This run uses the ASAP7 PDK with modified .lib files. The gates' delay, capacitance and power values were changed, so the results differ from those of the original ASAP7. The other PDK files (.lef, .gds, wire RC) are unchanged.

--- config.mk ---
export PLATFORM = asap7
export DESIGN_NAME = hazard_controller_flat
export DESIGN_NICKNAME = d
export VERILOG_FILES = /design/src/rtl/hazard_pkg.sv /design/src/rtl/hazard_controller_if.sv /design/src/rtl/hazard_controller_forward_unit.sv /design/src/rtl/hazard_controller.sv /design/src/flat_wrapper.sv
export SDC_FILE = /design/constraint.sdc
export NUM_CORES = 1
export LEC_CHECK = 0
export ABC_CLOCK_PERIOD_IN_PS = 250
export BC_NLDM_LIB_FILES = /design/modified/asap7sc7p5t_AO_RVT_FF_nldm_211120.lib /design/modified/asap7sc7p5t_INVBUF_RVT_FF_nldm_220122.lib /design/modified/asap7sc7p5t_OA_RVT_FF_nldm_211120.lib /design/modified/asap7sc7p5t_SIMPLE_RVT_FF_nldm_211120.lib /design/modified/asap7sc7p5t_SEQ_RVT_FF_nldm_220123.lib
export BUFFER_PORTS_ARGS = -buffer_cell BUFx2_ASAP7_75t_R
export CORE_ASPECT_RATIO = 0.8
export CORE_MARGIN = 1
export CORE_UTILIZATION = 48
export CORNER = BC
export CTS_CLUSTER_DIAMETER = 50
export DETAILED_ROUTE_END_ITERATION = 7
export PLACE_DENSITY = 0.83
export SYNTH_ARGS = -nofsm -noshare
export SYNTH_HDL_FRONTEND = slang
export SYNTH_SLANG_ARGS = --single-unit
--- constraint.sdc ---
# times in ps, capacitances in fF
create_clock -name clk -period 250 [get_ports clk]
set_input_delay 37.5 -clock clk [delete_from_list [all_inputs] [get_ports clk]]
set_output_delay 37.5 -clock clk [all_outputs]
set_load 10 [all_outputs]
--- src/rtl/hazard_pkg.sv ---
// hazard_pkg: shared FSM state, forwarding select and result-source constants for the hazard controller.
package hazard_pkg;
    typedef enum logic [1:0] {INIT, RUN, MEMWAIT, HALT} state_t;
    localparam logic [1:0] FWD_RF          = 2'b00;
    localparam logic [1:0] FWD_WB          = 2'b01;
    localparam logic [1:0] FWD_MEM         = 2'b10;
    localparam logic [1:0] RESULT_SRC_LOAD = 2'b01;
endpackage

--- src/rtl/hazard_controller_if.sv ---
// hazard_controller_if: pipeline-side register ids/requests in, stall/flush/forward controls out.
interface hazard_controller_if;
    logic [4:0] Rs1D, Rs2D, Rs1E, Rs2E, RdE, RdM, RdW;
    logic [1:0] ResultSrcE;
    logic       RegWriteM, RegWriteW, PCSrcE, DMemReq_M, DMemReady;
    logic       StallF, StallD, FlushD, FlushE, FreezeEMW, MemTimeout;
    logic [1:0] ForwardAE, ForwardBE;
    modport master (
        output Rs1D, Rs2D, Rs1E, Rs2E, RdE, RdM, RdW, ResultSrcE,
        output RegWriteM, RegWriteW, PCSrcE, DMemReq_M, DMemReady,
        input  StallF, StallD, FlushD, FlushE, FreezeEMW, MemTimeout, ForwardAE, ForwardBE
    );
    modport slave (
        input  Rs1D, Rs2D, Rs1E, Rs2E, RdE, RdM, RdW, ResultSrcE,
        input  RegWriteM, RegWriteW, PCSrcE, DMemReq_M, DMemReady,
        output StallF, StallD, FlushD, FlushE, FreezeEMW, MemTimeout, ForwardAE, ForwardBE
    );
endinterface

--- src/rtl/hazard_controller_forward_unit.sv ---
// forward_unit: combinational ALU operand bypass select for one Execute source register (M beats W).
module forward_unit
    import hazard_pkg::*;
(
    input  logic       i_en,
    input  logic [4:0] i_rs,
    input  logic [4:0] i_rd_m,
    input  logic [4:0] i_rd_w,
    input  logic       i_reg_write_m,
    input  logic       i_reg_write_w,
    output logic [1:0] o_fwd
);
    logic w_hit_m, w_hit_w;
    assign w_hit_m = i_reg_write_m && i_rd_m != '0 && i_rd_m == i_rs;
    assign w_hit_w = i_reg_write_w && i_rd_w != '0 && i_rd_w == i_rs;
    assign o_fwd   = !i_en ? FWD_RF : w_hit_m ? FWD_MEM : w_hit_w ? FWD_WB : FWD_RF;
endmodule

--- src/rtl/hazard_controller.sv ---
// hazard_controller: stall/flush/freeze sequencing and forwarding for the 5-stage pipeline.
// Optional performance counters are enabled by defining HAZARD_PERF_CNT_EN.
module hazard_controller
    import hazard_pkg::*;
#(
    parameter int RESET_FLUSH_CYCLES = 2,
    parameter int MEM_TIMEOUT        = 16
)(
    input  logic               clk,
    input  logic               rst,
    hazard_controller_if.slave hz
`ifdef HAZARD_PERF_CNT_EN
    ,
    output logic [31:0]        PerfStallCycles,
    output logic [31:0]        PerfFlushCount,
    output logic [31:0]        PerfMemWaitCycles
`endif
);
    localparam int CNT_W = $clog2(MEM_TIMEOUT + 1);

    state_t           r_state, w_next;
    logic [3:0]       r_init_cnt;
    logic [CNT_W-1:0] r_wait_cnt;
    logic             w_mem_busy, w_lw_stall;

    assign w_mem_busy = hz.DMemReq_M && !hz.DMemReady;
    assign w_lw_stall = hz.ResultSrcE == RESULT_SRC_LOAD && hz.RdE != '0 &&
                        (hz.RdE == hz.Rs1D || hz.RdE == hz.Rs2D);
    assign hz.MemTimeout = r_state == HALT;

    forward_unit u_fwd_a (
        .i_en(r_state != INIT), .i_rs(hz.Rs1E), .i_rd_m(hz.RdM), .i_rd_w(hz.RdW),
        .i_reg_write_m(hz.RegWriteM), .i_reg_write_w(hz.RegWriteW), .o_fwd(hz.ForwardAE)
    );
    forward_unit u_fwd_b (
        .i_en(r_state != INIT), .i_rs(hz.Rs2E), .i_rd_m(hz.RdM), .i_rd_w(hz.RdW),
        .i_reg_write_m(hz.RegWriteM), .i_reg_write_w(hz.RegWriteW), .o_fwd(hz.ForwardBE)
    );

    always_ff @(posedge clk or posedge rst) begin
        if (rst) begin
            r_state    <= INIT;
            r_init_cnt <= 4'(RESET_FLUSH_CYCLES);
            r_wait_cnt <= '0;
        end else begin
            r_state    <= w_next;
            r_init_cnt <= r_state == INIT ? r_init_cnt - 4'd1 : r_init_cnt;
            r_wait_cnt <= (w_next == MEMWAIT || w_next == HALT) ?
                          (r_wait_cnt == CNT_W'(MEM_TIMEOUT) ? r_wait_cnt : r_wait_cnt + 1'b1) : '0;
        end
    end

    // RUN and the MEMWAIT release cycle share one priority chain: busy > branch > load-use.
    always_comb begin
        w_next       = r_state;
        hz.StallF    = 1'b0;
        hz.StallD    = 1'b0;
        hz.FlushD    = 1'b0;
        hz.FlushE    = 1'b0;
        hz.FreezeEMW = 1'b0;
        case (r_state)
            INIT: begin
                hz.FlushD = 1'b1;
                hz.FlushE = 1'b1;
                w_next    = r_init_cnt == 4'd1 ? RUN : INIT;
            end
            RUN, MEMWAIT: begin
                if (w_mem_busy) begin
                    hz.StallF    = 1'b1;
                    hz.StallD    = 1'b1;
                    hz.FreezeEMW = 1'b1;
                    w_next = (r_state == MEMWAIT && r_wait_cnt == CNT_W'(MEM_TIMEOUT)) ? HALT : MEMWAIT;
                end else begin
                    hz.FlushD = hz.PCSrcE;
                    hz.FlushE = hz.PCSrcE || w_lw_stall;
                    hz.StallF = !hz.PCSrcE && w_lw_stall;
                    hz.StallD = !hz.PCSrcE && w_lw_stall;
                    w_next    = RUN;
                end
            end
            default: begin
                hz.StallF    = 1'b1;
                hz.StallD    = 1'b1;
                hz.FreezeEMW = 1'b1;
            end
        endcase
    end

`ifdef HAZARD_PERF_CNT_EN
    logic w_branch_flush;
    assign w_branch_flush = (r_state == RUN || r_state == MEMWAIT) && !w_mem_busy && hz.PCSrcE;

    always_ff @(posedge clk or posedge rst) begin
        if (rst) begin
            PerfStallCycles   <= '0;
            PerfFlushCount    <= '0;
            PerfMemWaitCycles <= '0;
        end else begin
            PerfStallCycles   <= PerfStallCycles + 32'(hz.StallF);
            PerfFlushCount    <= PerfFlushCount + 32'(w_branch_flush);
            PerfMemWaitCycles <= PerfMemWaitCycles + 32'(w_mem_busy);
        end
    end
`endif
endmodule
--- src/flat_wrapper.sv ---
// flat-port wrapper written by rule: the top's interface ports become plain ports
module hazard_controller_flat import hazard_pkg::*;
#(
    parameter int RESET_FLUSH_CYCLES = 2,
    parameter int MEM_TIMEOUT        = 16
)
  (clk, rst, hz_Rs1D, hz_Rs2D, hz_Rs1E, hz_Rs2E, hz_RdE, hz_RdM, hz_RdW, hz_ResultSrcE, hz_RegWriteM, hz_RegWriteW, hz_PCSrcE, hz_DMemReq_M, hz_DMemReady, hz_StallF, hz_StallD, hz_FlushD, hz_FlushE, hz_FreezeEMW, hz_MemTimeout, hz_ForwardAE, hz_ForwardBE);
  hazard_controller_if hz_i ();
  input  logic clk;
  input  logic rst;
  input wire logic [$bits(hz_i.Rs1D)-1:0] hz_Rs1D;
  input wire logic [$bits(hz_i.Rs2D)-1:0] hz_Rs2D;
  input wire logic [$bits(hz_i.Rs1E)-1:0] hz_Rs1E;
  input wire logic [$bits(hz_i.Rs2E)-1:0] hz_Rs2E;
  input wire logic [$bits(hz_i.RdE)-1:0] hz_RdE;
  input wire logic [$bits(hz_i.RdM)-1:0] hz_RdM;
  input wire logic [$bits(hz_i.RdW)-1:0] hz_RdW;
  input wire logic [$bits(hz_i.ResultSrcE)-1:0] hz_ResultSrcE;
  input wire logic [$bits(hz_i.RegWriteM)-1:0] hz_RegWriteM;
  input wire logic [$bits(hz_i.RegWriteW)-1:0] hz_RegWriteW;
  input wire logic [$bits(hz_i.PCSrcE)-1:0] hz_PCSrcE;
  input wire logic [$bits(hz_i.DMemReq_M)-1:0] hz_DMemReq_M;
  input wire logic [$bits(hz_i.DMemReady)-1:0] hz_DMemReady;
  output wire logic [$bits(hz_i.StallF)-1:0] hz_StallF;
  output wire logic [$bits(hz_i.StallD)-1:0] hz_StallD;
  output wire logic [$bits(hz_i.FlushD)-1:0] hz_FlushD;
  output wire logic [$bits(hz_i.FlushE)-1:0] hz_FlushE;
  output wire logic [$bits(hz_i.FreezeEMW)-1:0] hz_FreezeEMW;
  output wire logic [$bits(hz_i.MemTimeout)-1:0] hz_MemTimeout;
  output wire logic [$bits(hz_i.ForwardAE)-1:0] hz_ForwardAE;
  output wire logic [$bits(hz_i.ForwardBE)-1:0] hz_ForwardBE;
  assign hz_i.Rs1D = hz_Rs1D;
  assign hz_i.Rs2D = hz_Rs2D;
  assign hz_i.Rs1E = hz_Rs1E;
  assign hz_i.Rs2E = hz_Rs2E;
  assign hz_i.RdE = hz_RdE;
  assign hz_i.RdM = hz_RdM;
  assign hz_i.RdW = hz_RdW;
  assign hz_i.ResultSrcE = hz_ResultSrcE;
  assign hz_i.RegWriteM = hz_RegWriteM;
  assign hz_i.RegWriteW = hz_RegWriteW;
  assign hz_i.PCSrcE = hz_PCSrcE;
  assign hz_i.DMemReq_M = hz_DMemReq_M;
  assign hz_i.DMemReady = hz_DMemReady;
  assign hz_StallF = hz_i.StallF;
  assign hz_StallD = hz_i.StallD;
  assign hz_FlushD = hz_i.FlushD;
  assign hz_FlushE = hz_i.FlushE;
  assign hz_FreezeEMW = hz_i.FreezeEMW;
  assign hz_MemTimeout = hz_i.MemTimeout;
  assign hz_ForwardAE = hz_i.ForwardAE;
  assign hz_ForwardBE = hz_i.ForwardBE;
  hazard_controller #(.RESET_FLUSH_CYCLES(RESET_FLUSH_CYCLES), .MEM_TIMEOUT(MEM_TIMEOUT)) u_core (.clk(clk), .rst(rst), .hz(hz_i));
endmodule
--- asap7_excerpts/config.mk ---
# Excerpt of asap7/config.mk
# The design's config.mk overrides what is set with ?=.
export DONT_USE_CELLS          = *x1p*_ASAP7* *xp*_ASAP7*
export DONT_USE_CELLS          += SDF* ICG*
export IO_PLACER_H             ?= M4
export IO_PLACER_V             ?= M5
export MIN_ROUTING_LAYER       ?= M2
export MIN_CLK_ROUTING_LAYER   ?= M4
export MAX_ROUTING_LAYER       ?= M7
--- asap7_excerpts/tech.lef ---
# Excerpt of asap7/lef/asap7_tech_1x_201209.lef
LAYER M1
  TYPE ROUTING ;
  DIRECTION VERTICAL ;
  PITCH 0.036 ;
  WIDTH 0.018 ;
END M1
LAYER M2
  TYPE ROUTING ;
  DIRECTION HORIZONTAL ;
  WIDTH 0.018 ;
  PITCH 0.045 0.036 ;
END M2
LAYER M3
  TYPE ROUTING ;
  DIRECTION VERTICAL ;
  PITCH 0.036 ;
  WIDTH 0.018 ;
END M3
LAYER M4
  TYPE ROUTING ;
  DIRECTION HORIZONTAL ;
  PITCH 0.048 ;
  WIDTH 0.024 ;
END M4
LAYER M5
  TYPE ROUTING ;
  DIRECTION VERTICAL ;
  PITCH 0.048 ;
  WIDTH 0.024 ;
END M5
LAYER M6
  TYPE ROUTING ;
  DIRECTION HORIZONTAL ;
  PITCH 0.064 ;
  WIDTH 0.032 ;
END M6
LAYER M7
  TYPE ROUTING ;
  DIRECTION VERTICAL ;
  PITCH 0.064 ;
  WIDTH 0.032 ;
  TYPE ROUTING ;
  DIRECTION VERTICAL ;
END M7
# Excerpt of asap7/lef/asap7sc7p5t_28_R_1x_220121a.lef
SITE asap7sc7p5t
  CLASS CORE ;
  SIZE 0.054 BY 0.270 ;
END asap7sc7p5t
--- asap7_excerpts/setRC.tcl ---
# Excerpt of asap7/setRC.tcl
# Resistance in kohm and capacitance in fF, per um of wire. Final timing uses extracted values instead.
set_layer_rc -layer M2 -resistance 4.62311E-02 -capacitance 1.84542E-01
set_layer_rc -layer M3 -resistance 3.63251E-02 -capacitance 1.53955E-01
set_layer_rc -layer M4 -resistance 2.03083E-02 -capacitance 1.89434E-01
set_layer_rc -layer M5 -resistance 1.93005E-02 -capacitance 1.71593E-01
set_layer_rc -layer M6 -resistance 1.18619E-02 -capacitance 1.76146E-01
set_layer_rc -layer M7 -resistance 1.25311E-02 -capacitance 1.47030E-01
set_wire_rc -signal -resistance 3.23151E-02 -capacitance 1.73323E-01
set_wire_rc -clock -resistance 5.13971E-02 -capacitance 1.44549E-01
--- asap7_excerpts/modified/cells.lib ---
/* modified .lib: these are not the original PDK's values */
/* Excerpt of the modified library that the flow read. It holds, for a selection of cell families,
   the type with the most total area after synthesis (run 1). Some cells of the worst setup path
   after synthesis (run 1) are included. Delay tables are given for some arcs of that path, cut to
   the rows and columns near its slews and loads. Of an arc's conditions, only those that set its
   delay on the path are kept. Further tables are examples, with their first few index points only.
   All files have the units and conditions of the first. Everything else is left out. */
/* /design/modified/asap7sc7p5t_AO_RVT_FF_nldm_211120.lib (modified) */
library (asap7sc7p5t_AO_RVT_FF_nldm_211120) {
  delay_model : table_lookup;
  capacitive_load_unit (1,ff);
  leakage_power_unit : "1pW";
  time_unit : "1ps";
  voltage_unit : "1V";
  nom_voltage : 0.77;
  lu_table_template (delay_template_7x7_x1) {
    variable_1 : input_net_transition;
    variable_2 : total_output_net_capacitance;
  }
  cell (AO21x2_ASAP7_75t_R) {
    area : 0.10206;
    pin (Y) {
      direction : output;
      function : "(A1 * A2) + (B)";
      max_capacitance : 92.16;
      timing () {
        related_pin : "B";
        timing_sense : positive_unate;
        timing_type : combinational;
        when : "(!A1 * A2)";
        cell_fall (delay_template_7x7_x1) {
          index_1 ("10, 20, 40");
          index_2 ("1.44, 2.88, 5.76, 11.52, 23.04");
          values ( \
            "25.4833, 28.7728, 34.2189, 43.7815, 61.7351", \
            "28.4525, 31.7193, 37.1534, 46.6454, 64.6011", \
            "33.4442, 36.8379, 42.3346, 51.982, 69.9721" \
          );
        }
      }
    }
    pin (A1) {
      direction : input;
      capacitance : 0.663009;
    }
    pin (A2) {
      direction : input;
      capacitance : 0.680047;
    }
    pin (B) {
      direction : input;
      capacitance : 0.680318;
    }
  }
  cell (AO31x2_ASAP7_75t_R) {
    area : 0.23328;
    leakage_power () {
      value : 175.749;
    }
    pin (Y) {
      direction : output;
      function : "(A1 * A2 * A3) + (B)";
      max_capacitance : 92.16;
    }
    pin (A1) {
      direction : input;
      capacitance : 1.32317;
    }
    pin (A2) {
      direction : input;
      capacitance : 1.23871;
    }
    pin (A3) {
      direction : input;
      capacitance : 1.22793;
    }
    pin (B) {
      direction : input;
      capacitance : 1.06569;
    }
  }
}
/* /design/modified/asap7sc7p5t_INVBUF_RVT_FF_nldm_220122.lib (modified) */
library (asap7sc7p5t_INVBUF_RVT_FF_nldm_211120) {
  lu_table_template (delay_template_7x7_x1) {
    variable_1 : input_net_transition;
    variable_2 : total_output_net_capacitance;
  }
  cell (BUFx2_ASAP7_75t_R) {
    area : 0.0729;
    leakage_power () {
      value : 86.9786;
    }
    pin (Y) {
      direction : output;
      function : "A";
      max_capacitance : 92.16;
      timing () {
        related_pin : "A";
        timing_sense : positive_unate;
        timing_type : combinational;
        cell_fall (delay_template_7x7_x1) {
          index_1 ("20, 40");
          index_2 ("5.76, 11.52");
          values ( \
            "19.093, 24.5421", \
            "23.0533, 28.5741" \
          );
        }
      }
    }
    pin (A) {
      direction : input;
      capacitance : 0.542419;
    }
  }
  cell (INVx1_ASAP7_75t_R) {
    area : 0.04374;
    leakage_power () {
      value : 39.1394;
    }
    pin (Y) {
      direction : output;
      function : "!A";
      max_capacitance : 46.08;
    }
    pin (A) {
      direction : input;
      capacitance : 0.656367;
    }
  }
  cell (INVx3_ASAP7_75t_R) {
    area : 0.0729;
    pin (Y) {
      direction : output;
      function : "!A";
      max_capacitance : 92.16;
      timing () {
        related_pin : "A";
        timing_sense : negative_unate;
        timing_type : combinational;
        cell_fall (delay_template_7x7_x1) {
          index_1 ("40, 80");
          index_2 ("1.44, 2.88");
          values ( \
            "7.74292, 10.6879", \
            "9.43659, 13.3654" \
          );
        }
      }
    }
    pin (A) {
      direction : input;
      capacitance : 1.88107;
    }
  }
}
/* /design/modified/asap7sc7p5t_OA_RVT_FF_nldm_211120.lib (modified) */
library (asap7sc7p5t_OA_RVT_FF_nldm_211120) {
  lu_table_template (delay_template_7x7_x1) {
    variable_1 : input_net_transition;
    variable_2 : total_output_net_capacitance;
  }
  cell (OAI21x1_ASAP7_75t_R) {
    area : 0.11664;
    leakage_power () {
      value : 148.351;
    }
    pin (Y) {
      direction : output;
      function : "(!A1 * !A2) + (!B)";
      max_capacitance : 46.08;
      timing () {
        related_pin : "A1";
        timing_sense : negative_unate;
        timing_type : combinational;
        cell_rise (delay_template_7x7_x1) {
          index_1 ("5, 10");
          index_2 ("0.72, 1.44");
          values ( \
            "8.15779, 10.2078", \
            "9.76859, 11.7865" \
          );
        }
      }
    }
    pin (A1) {
      direction : input;
      capacitance : 1.1029;
    }
    pin (A2) {
      direction : input;
      capacitance : 0.960239;
    }
    pin (B) {
      direction : input;
      capacitance : 1.22721;
    }
  }
}
/* /design/modified/asap7sc7p5t_SIMPLE_RVT_FF_nldm_211120.lib (modified) */
library (asap7sc7p5t_SIMPLE_RVT_FF_nldm_250407) {
  lu_table_template (delay_template_7x7) {
    variable_1 : input_net_transition;
    variable_2 : total_output_net_capacitance;
  }
  power_lut_template (power_template_7x7) {
    variable_1 : input_transition_time;
    variable_2 : total_output_net_capacitance;
  }
  cell (AND3x1_ASAP7_75t_R) {
    area : 0.08748;
    cell_leakage_power : 82.5373;
    leakage_power () {
      value : 82.5373;
    }
    pin (Y) {
      direction : output;
      function : "(A * B * C)";
      max_capacitance : 46.08;
      timing () {
        related_pin : "A";
        timing_sense : positive_unate;
        timing_type : combinational;
        cell_rise (delay_template_7x7) {
          index_1 ("5, 10");
          index_2 ("0.72, 1.44");
          values ( \
            "11.7051, 13.6075", \
            "12.6383, 14.5301" \
          );
        }
      }
      internal_power () {
        related_pin : "C";
        rise_power (power_template_7x7) {
          index_1 ("5, 10, 20");
          index_2 ("0.72, 1.44, 2.88");
          values ( \
            "0.344019, 0.353361, 0.364635", \
            "0.333875, 0.343116, 0.354425", \
            "0.324463, 0.330509, 0.340583" \
          );
        }
      }
    }
    pin (A) {
      direction : input;
      capacitance : 0.555324;
    }
    pin (B) {
      direction : input;
      capacitance : 0.52058;
    }
    pin (C) {
      direction : input;
      capacitance : 0.548604;
    }
  }
  cell (NAND2x1_ASAP7_75t_R) {
    area : 0.08748;
    cell_leakage_power : 99.311;
    leakage_power () {
      value : 99.311;
    }
    pin (Y) {
      direction : output;
      function : "(!A) + (!B)";
      max_capacitance : 46.08;
      timing () {
        related_pin : "B";
        timing_sense : negative_unate;
        timing_type : combinational;
        cell_rise (delay_template_7x7) {
          index_1 ("5, 10, 20, 40");
          index_2 ("2.88, 5.76, 11.52");
          values ( \
            "15.592, 25.3525, 44.6278", \
            "17.6406, 27.4695, 46.8064", \
            "21.9263, 31.7734, 51.1804", \
            "28.9546, 40.4959, 60.0112" \
          );
        }
      }
    }
    pin (A) {
      direction : input;
      capacitance : 1.10056;
    }
    pin (B) {
      direction : input;
      capacitance : 1.10216;
    }
  }
  cell (NOR2x1_ASAP7_75t_R) {
    area : 0.08748;
    cell_leakage_power : 78.9014;
    leakage_power () {
      value : 78.9014;
    }
    pin (Y) {
      direction : output;
      function : "(!A * !B)";
      max_capacitance : 46.08;
      timing () {
        related_pin : "A";
        timing_sense : negative_unate;
        timing_type : combinational;
        cell_rise (delay_template_7x7) {
          index_1 ("5, 10, 20");
          index_2 ("0.72, 1.44");
          values ( \
            "9.19834, 11.7593", \
            "10.8506, 13.4933", \
            "12.9791, 16.13" \
          );
        }
      }
    }
    pin (A) {
      direction : input;
      capacitance : 0.882446;
    }
    pin (B) {
      direction : input;
      capacitance : 0.894394;
    }
  }
  cell (OR5x1_ASAP7_75t_R) {
    area : 0.11664;
    cell_leakage_power : 94.9878;
    leakage_power () {
      value : 94.9878;
    }
    pin (Y) {
      direction : output;
      function : "(A) + (B) + (C) + (D) + (E)";
      max_capacitance : 46.08;
      timing () {
        related_pin : "A";
        timing_sense : positive_unate;
        timing_type : combinational;
        cell_rise (delay_template_7x7) {
          index_1 ("5, 10");
          index_2 ("0.72, 1.44, 2.88");
          values ( \
            "14.8973, 17.5589, 22.389", \
            "16.785, 19.4463, 24.288" \
          );
        }
      }
    }
    pin (A) {
      direction : input;
      capacitance : 0.60138;
    }
    pin (B) {
      direction : input;
      capacitance : 0.553827;
    }
    pin (C) {
      direction : input;
      capacitance : 0.551702;
    }
    pin (D) {
      direction : input;
      capacitance : 0.552133;
    }
    pin (E) {
      direction : input;
      capacitance : 0.595348;
    }
  }
  cell (TIEHIx1_ASAP7_75t_R) {
    area : 0.04374;
    cell_leakage_power : 1.06376;
    leakage_power () {
      value : 1.06376;
    }
    pin (H) {
      direction : output;
      function : "1";
    }
  }
  cell (XNOR2x2_ASAP7_75t_R) {
    area : 0.16038;
    cell_leakage_power : 177.52;
    leakage_power () {
      value : 177.52;
    }
    pin (Y) {
      direction : output;
      function : "(A * B) + (!A * !B)";
      max_capacitance : 92.16;
      timing () {
        related_pin : "A";
        timing_sense : non_unate;
        timing_type : combinational;
        cell_rise (delay_template_7x7) {
          index_1 ("5, 10");
          index_2 ("1.44, 2.88");
          values ( \
            "15.3441, 17.022", \
            "16.1991, 17.881" \
          );
        }
      }
      internal_power () {
        related_pin : "B";
        rise_power (power_template_7x7) {
          index_1 ("5, 10, 20");
          index_2 ("1.44, 2.88");
          values ( \
            "1.37095, 1.39258", \
            "1.35785, 1.37819", \
            "1.34991, 1.37066" \
          );
        }
      }
    }
    pin (A) {
      direction : input;
      capacitance : 1.21211;
    }
    pin (B) {
      direction : input;
      capacitance : 1.13606;
    }
  }
}
/* /design/modified/asap7sc7p5t_SEQ_RVT_FF_nldm_220123.lib (modified) */
library (asap7sc7p5t_SEQ_RVT_FF_nldm_220123) {
  lu_table_template (delay_template_7x7) {
    variable_1 : input_net_transition;
    variable_2 : total_output_net_capacitance;
  }
  power_lut_template (passive_power_template_7x1) {
    variable_1 : input_transition_time;
  }
  cell (DFFASRHQNx1_ASAP7_75t_R) {
    area : 0.37908;
    leakage_power () {
      value : 326.047;
    }
    pin (QN) {
      direction : output;
      function : "IQN";
      max_capacitance : 46.08;
      timing () {
        related_pin : "CLK";
        timing_sense : non_unate;
        timing_type : rising_edge;
        cell_rise (delay_template_7x7) {
          index_1 ("5, 10, 20");
          index_2 ("2.88, 5.76");
          values ( \
            "59.734, 72.2186", \
            "61.7051, 74.1871", \
            "65.198, 77.6839" \
          );
        }
      }
    }
    pin (CLK) {
      direction : input;
      capacitance : 0.548436;
      internal_power () {
        when : "(!D * !RESETN * !SETN * !QN)";
        rise_power (passive_power_template_7x1) {
          index_1 ("5, 10");
          values ( \
            "0.23415, 0.230762" \
          );
        }
      }
    }
    pin (D) {
      direction : input;
      capacitance : 0.679538;
    }
    pin (RESETN) {
      direction : input;
      capacitance : 0.875171;
    }
    pin (SETN) {
      direction : input;
      capacitance : 1.26926;
    }
    ff (IQN,IQNN) {
      clear : "!SETN";
      clocked_on : "CLK";
      next_state : "!D";
      preset : "!RESETN";
    }
  }
}
Results with the modified .lib:
Word level (Yosys, flattened, before mapping)
Cells that the tools add are included.

Bits in registers: 11. Input bits: 44. Output and inout port bits: 10. Logic and storage cells: 62.

$add $sub $neg: 2. Equality and inequality tests: 15. Multiplexer cells: 20. Reductions and logical operators: 22.

Operators with widths (number): $eq A5 B5 Y1 (6); $reduce_bool A5 Y1 (3); $logic_and A1 B1 Y1 (11); $mux W2 (5); $mux W5 (2); $eq A2 B2 Y1 const B (4); $mux W1 (8); $pmux W1 S2 (4); $add A5 B1 Y5 const B (1); $eq A5 B5 Y1 const B (1); $eq A2 B1 Y1 const B (2); $eq A4 B1 Y1 const B (1); $pmux W2 S2 (1); $sub A4 B1 Y4 const B (1); $logic_or A1 B1 Y1 (3); $logic_not A1 Y1 (2); $logic_not A2 Y1 (1); $ne A2 B2 Y1 const B (1); $reduce_bool A2 Y1 (1); $reduce_or A2 Y1 (1).

Logic depth before layout (Yosys ltp)
Gate-level depths: netlist (run 1).

Depth in word-level cells: 8. Mapped depth: 6. Gate-level depth less buffers: 5.

Modules after synthesis
Synthesis (run 1) repeated with hierarchy kept, for this count alone.

Cell total of the unflattened synthesis: 114. Area, all modules: 15.717 µm².

Modules (own cells, without submodules): hazard_controller (instances 1, cells each 70, area each 10.585 µm², sequential area each 4.170 µm²); forward_unit (instances 2, cells each 22, area each 2.566 µm², sequential area each 0.000 µm²).

Least setup slack after synthesis (run 1)
No wires, ideal clock.

Path kind: register to output. Start point: register u_core.r_state[1]. End point: output port hz_StallF. Data arrival time: 235.7 ps. Setup slack: -23.2 ps. Cell stages (with the launch flop): 7. Path buffers: 1. Path through: DFFASRHQNx1 > INVx3 > AO21x2 > NAND2x1 > INVx2 > AO21x2 > BUFx2.

Cells in the longest elaborated chain, start to end: 3.

RTL lines: from (decl) (RTL line hazard_controller.sv:21) `state_t r_state, w_next;`; from (signal assigned) (RTL line hazard_controller.sv:46) `r_state <= w_next;`; $eq A2 B1 Y1 / $eq A2 B2 Y1 (equally long branches); $reduce_or A2 Y1; $pmux W1 S2 *; to (decl) (RTL line flat_wrapper.sv:24) `output wire logic [$bits(hz_i.StallF)-1:0] hz_StallF;`.

Every way passes the cells marked *; elsewhere a longest branch is shown, timed or not.

Worst setup path in the final report (run 1)
Start point: register u_core.r_state[1]. End point: output port hz_ForwardBE[0].

Cells in the longest elaborated chain, start to end: 2.

RTL lines: $reduce_bool A2 Y1 (RTL line hazard_controller.sv:36) `.i_en(r_state != INIT), .i_rs(hz.Rs2E), .i_rd_m(hz.RdM), .i_rd_w(hz.RdW),`; $mux W2 (RTL line hazard_controller_forward_unit.sv:16) `assign o_fwd = !i_en ? FWD_RF : w_hit_m ? FWD_MEM : w_hit_w ? FWD_WB : FWD_RF;`; to (decl) (RTL line flat_wrapper.sv:31) `output wire logic [$bits(hz_i.ForwardBE)-1:0] hz_ForwardBE;`.

No other way between the ends.

Use of the excerpt's cells after synthesis (run 1)
Cells by type: DFFASRHQNx1 (number 11, total area 4.170 µm²); XNOR2x2 (number 23, total area 3.689 µm²); AND3x1 (number 10, total area 0.875 µm²); NAND2x1 (number 8, total area 0.700 µm²); AO31x2 (number 2, total area 0.467 µm²); OR5x1 (number 4, total area 0.467 µm²); INVx1 (number 7, total area 0.306 µm²); AO21x2 (number 2, total area 0.204 µm²); OAI21x1 (number 1, total area 0.117 µm²); NOR2x1 (number 1, total area 0.087 µm²); BUFx2 (number 1, total area 0.073 µm²); INVx3 (number 1, total area 0.073 µm²); TIEHIx1 (number 1, total area 0.044 µm²); other types (12) (number 33, total area 4.039 µm²); all cells (number 105, total area 15.309 µm²).

Cell delays on the worst setup path before layout (run 1)
No wires, ideal clock.

Path kind: register to output. Launch clock arrival: 0.0 ps.

Arc by arc: DFFASRHQNx1 (pins CLK to QN, edges rise to rise, slew at the input 0.0 ps, load 5.75 fF, cell delay 70.2 ps, output arrival 70.2 ps); INVx3 (pins A to Y, edges rise to fall, slew at the input 56.5 ps, load 1.91 fF, cell delay 9.5 ps, output arrival 79.7 ps); AO21x2 (pins B to Y, edges fall to fall, slew at the input 13.3 ps, load 2.95 fF, cell delay 29.9 ps, output arrival 109.6 ps); NAND2x1 (pins B to Y, edges fall to rise, slew at the input 15.6 ps, load 3.24 fF, cell delay 21.3 ps, output arrival 130.9 ps); INVx2 (pins A to Y, edges rise to fall, slew at the input 31.9 ps, load 13.45 fF, cell delay 27.6 ps, output arrival 158.5 ps); AO21x2 (pins B to Y, edges fall to fall, slew at the input 39.2 ps, load 10.54 fF, cell delay 50.1 ps, output arrival 208.7 ps); BUFx2 (pins A to Y, edges fall to fall, slew at the input 39.7 ps, load 10.00 fF, cell delay 27.1 ps, output arrival 235.7 ps).

Data arrival time: 235.7 ps. Data required time: 212.5 ps. Setup slack: -23.2 ps.

Results with the modified .lib:
==> run summary, run 1 <==
The tightest min-delay check is of the input pin to asynchronous set/reset pin type. The data arrival time at the worst-slack endpoint is 206 ps. Once placement finished, the instance area stood at 20.8 µm². The share of cells above drive strength 1 is 0.624.

The critical path starts at u_core.r_state[1]. The kind of launch point of the worst setup path is a flip-flop. In this run, post-CTS hold repair placed 0 buffers. The post-route M2 wirelength is 113 µm. The buffer depth of the longest clock path came out at 2.

The number of sinks on the clock net is 11. The amount of wire on M4 after detailed routing came out at 33 µm. The first-pass iteration count of the detailed router is 2. STA classifies the critical path endpoint as an output port.

For this run, the total global-route usage over all layers was measured as 0.0750. The worst register-to-register path begins at u_core.r_wait_cnt[0]. The maximum single-stage delay on the critical path is 62 ps. Dividing the detail-routed wire length by the instance count gives 1.59 µm. The tightest hold margin came out at 19.5 ps. The final critical-path share of the clock period came out at 0.975. The count of routing violations after the opening detailed-route iteration is 10. At the pin with the least slew margin, the transition time is 75.5 ps.

The setup path with the least slack is of type flip-flop to output port. Detailed placement finished with a half-perimeter wire length of 297 µm. Summed over all nets, wire length on M3 after detailed routing comes to 160 µm. The post-CTS repair timing setup buffer count is 0.

The library cell appearing most often on the critical path is AND4x1. The flow ran to the end, and the final reports show no timing, DRC or antenna violations. The first global-routing pass estimated 551 µm of wire.

The signal on the critical path passes through BUFx3 > NAND2x1 > AND3x1 > AND4x1 > AND4x1 > BUFx2. At the end of routability-driven placement, the weighted congestion stood at 0.554. The worst-case setup slack after placement is 35.6 ps. The clock latency at the later pin of the worst-skew pair is 23 ps. The number of clock buffers added by TritonCTS is 3.

Of all nets on the critical path, the largest fanout is 7. After clock tree synthesis, the clock-pin slew on the worst setup and hold paths is 12 ps. The standard cell with the maximum stage delay on the critical path is DFFASRHQNx1. The floorplan has 18 rows. The max-slew violation count came out at 0. The final global-route overflow total came out at 0. The wire length reported by the detailed router is 332 µm. During I/O placement, the number of pins put on the boundary was 54. In this run the number of H-tree levels came out at 1. The final count of negative-setup-slack endpoints is 0. The number of hold violations in the final report is 0. Each instance of the synthesized netlist takes up on average 0.146 µm². The final design instance area without fill came out at 21.2 µm². The required arrival time at the worst endpoint is 213 ps. The mean number of vias per cell came out at 5.88.

From synthesis to final layout, the design area changed by 38.2%. The via count of the first global-routing pass came to 1306. The remaining routing DRC violations is 0. Measured along the x axis, the die boundary spans 8.31 µm. The clock tree from TritonCTS is built. The worst supply voltage drop on vdd came out at 6.05 mV. The post-synthesis instance total is 105.

The quantity of gates resized following cts is 0. The power density normalized to cell area came out at 20800 mW/mm². In this run the standard cell core region covers 30.4 µm². The overall via count from detail_route came out at 1229.

0 antenna diodes ended up in the layout. The floorplan step defined a die boundary enclosing 58.6 µm². Max-cap violations in this run came to 0. The post-layout net count came out at 218. The number of distinct standard cells referenced by the synthesized netlist came out at 25. The remaining max-slew budget at the tightest pin came out at 0.764. The final critical-path required period is 244 ps. The peak clock frequency supported by timing is 4100 MHz.

The cell leakage power came out at 0.0156 µW. The flip-flop and latch count after synthesis is 11. The smallest setup slack after layout came out at 6.35 ps. The count of buffers added on input and output ports is 53.

In this run the cell area of the synthesized design comes to 15.3 µm². The count of nets left with antenna violations once routing finished came out at 0. The clock tree skew after final layout is 1.28 ps. For this run, the register share of the synthesized area comes to 0.272. The reg2reg setup slack is 70 ps. The initial utilization of the core area, before any placement, comes to 0.503.

The count of yosys warnings during synthesis is 1. The floorplan step set the die height to 7.05 µm. CTS placed an instance of BUFx2 at the clock tree root.

Setup repair after global routing left no endpoint under its margin. The number of cells traversed by the worst register-to-register path is 4. Entering global routing, the biggest net connects 12 pins.
[registers in the layout (all words and copies together) (netlist names)]
register	flops
u_core.r_wait_cnt	5
u_core.r_state	2
u_core.r_init_cnt	4
[cell families after synthesis]
| kind of cell | Yosys count | share of synthesized area |
|---|---|---|
| DFF | 11 | 0.272 |
| AOI/OAI and AO/OA | 9 | 0.0810 |
| xor gates and xnor gates | 36 | 0.377 |
| other | 1 | 0.00286 |
| buffers and inverters | 11 | 0.0371 |
| and+or+nand+nor | 37 | 0.230 |
[final timing paths]
| kind | endpoint |
|---|---|
| max | hz_ForwardBE[0] |
| min | u_core.r_wait_cnt[3] |
| max reg2reg | u_core.r_wait_cnt[4] |
| min reg2reg | u_core.r_init_cnt[3] |
| max in group asynchronous | u_core.r_init_cnt[1] |
| min in group clk | u_core.r_wait_cnt[1] |
[synthesized netlist by cell type]
master,count,area (µm²)
INVx2,2,0.117
NAND2x1,8,0.700
OA21x2,1,0.102
AND2x2,2,0.175
OR4x1,2,0.204
TIEHIx1,1,0.0437
AND4x1,5,0.510
INVx3,1,0.0729
OR2x2,2,0.175
AO31x2,2,0.467
OAI21x1,1,0.117
AOI21x1,1,0.117
AND5x1,2,0.233
AOI22x1,1,0.146
INVx1,7,0.306
NOR2x1,1,0.0875
XOR2x2,13,2.08
AND3x1,10,0.875
BUFx2,1,0.0729
AO21x2,2,0.204
XNOR2x2,23,3.69
DFFASRHQNx1,11,4.17
AO21x1,1,0.0875
OR3x1,1,0.0875
OR5x1,4,0.467
[cell type report]
cell class	count	area [µm²]
timing repair buffer	55	4.04
sequential	11	4.17
multi-input combinational	82	10.6
fill	154	9.29
inverter	10	0.510
tap	36	1.05
tie	11	0.481
clock buffer	4	0.321
[metal layers]
metal | up-vias | GRT usage | part of all wire
M2 | 633 | 0.140 | 0.34
M5 | 0 | 0.0362 | 0.072
M6 | 0 | 0 | 0
M4 | 34 | 0.0421 | 0.099
M3 | 80 | 0.152 | 0.48
M1 | 482 | - | -
M7 | - | 0 | 0
[where the power goes]
| group | leakage [µW] | total (µW) | switching, µW | internal [µW] |
|---|---|---|---|---|
| registers | 0.00209 | 91.3 | 24.6 | 66.7 |
| logic | 0.0133 | 301 | 166 | 136 |
| clock network | 0.000207 | 46.6 | 22.8 | 23.8 |
[layout by cell type, fill, tap and decap left out, types with 4 or more instances in the layout]
master / n
OR5x1: 4
INVx1: 7
AND4x1: 5
DFFASRHQNx1: 11
BUFx2: 56
XOR2x2: 13
AND3x1: 10
TIEHIx1: 11
XNOR2x2: 23
NAND2x1: 7
[critical path, delay by kind of cell (launching register included)]
kind,cells,cell delay (ps)
buffers and inverters,2,38
DFF,1,62
and+or+nand+nor,4,80
[per-stage QoR]
stage	std cells	power, µW	setup TNS (ps)	util
floorplan	115	332	-27.5	-
CTS	209	441	0	0.695
global route	209	453	0	0.695
detailed placement	205	393	0	0.684
finish	209	439	0	0.695
global placement	205	389	0	0.684
Power figures use the tool's default switching activity.
==> run 2: changes to the inputs <==
ABC_AREA = 1   (was unset)
CORE_UTILIZATION = 50   (was 48)
PLACE_DENSITY = 0.84   (was 0.83)
SKIP_CTS_REPAIR_TIMING = 1   (was unset)
Results with the modified .lib:
==> run summary, run 2 <==
The count of routing violations after the opening detailed-route iteration is 13 (+3). The smallest setup slack after layout came out at 8.15 ps (+1.80 ps). The final count of negative-setup-slack endpoints is 0 (unchanged). The remaining max-slew budget at the tightest pin was 0.755 (-0.00893).

The first-pass iteration count of the detailed router is 2 (unchanged). The worst supply voltage drop on vdd is 1.57 mV (-74%). The biggest fanout along the worst timing path was 5 (-2). The power density normalized to cell area is 6530 mW/mm² (-69%). The flip-flop and latch count after synthesis is 11 (unchanged). In the final layout, the registers with the most flip-flops are u_core.r_wait_cnt (5), u_core.r_init_cnt (4), u_core.r_state (2). The via count of the first global-routing pass is 1342 (+2.8%). The mean number of vias per cell is 5.64 (-4.1%). The critical path is of the flip-flop to output port type. The max-slew violation count is 0 (unchanged). The area of placed instances is 22.4 µm² (+7.3%). The required arrival time at the worst endpoint is 213 ps (about the same). The top cell types in the final layout, fill and taps aside, are BUFx2, XNOR2x2, AND3x1. The wire length reported by the detailed router was 335 µm (+0.90%). The number of top-level pins is 54 (unchanged). The half-perimeter wire length after detailed placement is 306 µm (+2.9%). The min-delay analysis places its worst path in the category input pin to asynchronous set/reset pin. The count of yosys warnings during synthesis came out at 1 (unchanged).

The simple-gate portion of the synthesized area came out at 0.272 (+0.0424). The number of input and output port buffers inserted is 53 (unchanged). The slowest stage of the critical path is the DFFASRHQNx1 cell. The library cell used most frequently in the layout, excluding fill and tap cells, is BUFx2. STA classifies the critical path startpoint as a flip-flop.

The number of sinks on the clock net is 11 (unchanged). The data arrival time at the worst-slack endpoint is 204 ps (-2 ps). The initial cell density of the core is 0.516 (+0.0134). Traced cell by cell, the critical path runs through NOR2x2 > INVx2 > OA21x2 > NAND2x2 > OAI21x1 > BUFx2. The buffer depth of the longest clock path was 2 (unchanged). Compared with the post-synthesis result, the final layout area differs by 32.1%.

The final setup TNS came out at 0 ps (unchanged). The final critical-path share of the clock period came out at 0.967 (-0.00721). The reg2reg setup slack is 73 ps (+3 ps).

The final design instance area without fill came out at 22.7 µm² (+7.2%). In the synthesized netlist, the cells that appear most often are XNOR2x2, AND3x1, INVx1. The combined buffer and inverter count along the critical path is 2 (unchanged). The peak clock frequency supported by timing came out at 4130 MHz (+0.75%). The final weighted congestion of routability-driven global placement was 0.533 (-3.7%). The adder-cell share of the synthesized area is 0 (unchanged). The flip-flop count of the largest register after layout came out at 5 (unchanged). The number of non-filler instances in the completed layout was 235 (+12%).

The remaining routing DRC violations is 0 (unchanged). The count of antenna-violating nets left after detailed routing is 0 (unchanged). The clock latency at the later pin of the worst-skew pair came out at 23 ps (about the same). The area share of the largest cell type after synthesis came out at 0.308 (+0.0360). The maximum single-stage delay on the critical path came out at 71 ps (+8 ps).

The endpoint type of the worst setup path is an output port. The overall via count from detail_route was 1325 (+7.8%). The final global-route overflow total is 0 (unchanged). The final core area utilization came out at 0.682 (-0.0129). The number of H-tree levels came out at 1 (unchanged). The clock tree skew after final layout is 1.76 ps (+0.476 ps). The number of placed cells counting well taps is 231 (+13%).

The overall die area was 61.9 µm² (+5.6%). Setup repair after global routing left no endpoint under its margin. The post-synthesis instance total is 132 (+26%). Yosys instantiated no cell more often than XNOR2x2. The worst-case setup slack after placement was 38.3 ps (+2.67 ps). The biggest area consumer among synthesized cells is XNOR2x2. On the critical path the largest part of the delay comes from flip-flops. The clock input transition at the sequential cells of the worst setup and hold paths came out at 13 ps (about the same). The width of the die is 8.55 µm (+2.8%).

The measured slew at the worst slew-check pin came out at 78.4 ps (+2.86 ps). The area share of xor/xnor cells in the synthesized design came out at 0.318 (-0.0594). The sequential-to-total area share from yosys stat came out at 0.243 (-0.0294). The overall global routing resource usage came out at 0.0702 (-0.00481). The first-pass GRT wire length came to 544 µm (-1.3%). The run finished with clean final reports. The cell area after technology mapping came out at 17.2 µm² (+12%). TritonCTS built the clock tree. The share of async-settable or async-resettable flops after synthesis was 1.00 (unchanged).

The library cell used as clock root buffer is BUFx2. The final critical-path required period came out at 242 ps (-1.80 ps). The total of max-cap violations is 0 (unchanged).

The average wire per standard cell came out at 1.43 µm (-10%). The number of distinct standard cells referenced by the synthesized netlist came out at 21 (-16%). The register containing the most flip-flops in the final layout is u_core.r_wait_cnt. The synthesized area per cell came out at 0.130 µm² (-11%).

The cell leakage power came to 0.0189 µW (+21%). For this run, the leading register cell type out of synthesis is DFFASRHQNx1. The number of hold violations in the final report was 0 (unchanged). The synthesized-area fraction occupied by ao, oa, aoi and oai cells was 0.0935 (+0.0125).

The post-layout net count came out at 242 (+11%). The largest net degree at the start of global routing was 12 (unchanged). The number of buffers inserted during clock tree synthesis came out at 3 (unchanged). The die outline height is 7.24 µm (+2.7%). The core area is 33.2 µm² (+9.2%). The share of cells above drive strength 1 came to 0.574 (-0.0507). Ranked by total cell area, the synthesized netlist is headed by XNOR2x2, DFFASRHQNx1, AND3x1. By area, the combinational part of the netlist is dominated by XOR/XNOR gates.

The placement row count came out at 19 (+1). The antenna diode count came out at 0 (unchanged).
run 2: cell families after synthesis:
group                  count (synthesis)
AND/OR/NAND/NOR                       48
buffers and inverters                 23
other                                  1
AO/OA/AOI/OAI                         15
flip-flops                            11
XOR/XNOR                              34
run 2: area by class of cell:
type | instances | area, µm²
multi-input combinational | 97 | 11.7
fill | 163 | 10.6
sequential | 11 | 4.17
timing repair buffer | 53 | 3.86
tap | 38 | 1.11
inverter | 21 | 1.01
tie | 11 | 0.481
clock buffer | 4 | 0.321
run 2: routing by layer:
metal	global-route usage	wire length, µm
M6	0	0
M3	0.147	159
M2	0.127	107
M4	0.0376	34
M5	0.0329	33
M7	0	0
run 2: report_power, final:
group / internal (µW) / leakage, µW / total (µW) / switching, µW
sequential: 29.0 / 0.00203 / 29.0 / 0
clock: 23.8 / 0.000207 / 47.3 / 23.4
combinational: 44.9 / 0.0167 / 71.7 / 26.8
total: 97.7 / 0.0189 / 148 / 50.3
run 2: worst paths after layout:
check,startpoint,cells after the start,endpoint
worst max register to register,u_core.r_state[1],5,u_core.r_wait_cnt[3]
worst min register to register,u_core.r_init_cnt[3],1,u_core.r_init_cnt[3]
min in group clk,hz_DMemReq_M,4,u_core.r_state[1]
max in group asynchronous,rst,2,u_core.r_init_cnt[1]
worst min-delay path,rst,2,u_core.r_wait_cnt[0]
worst max-delay path,u_core.r_state[1],6,hz_FlushE
run 2: metrics by stage:
| stage | total power [µW] | hold WS [ps] |
|---|---|---|
| 5_1_grt | 153 | 19.9 |
| 4_1_cts | 148 | 19.8 |
| 3_3_place_gp | 101 | 45.7 |
| 3_5_place_dp | 101 | 46.3 |
| 6_report | 148 | 19.5 |
| 2_1_floorplan | 76.6 | 33.0 |
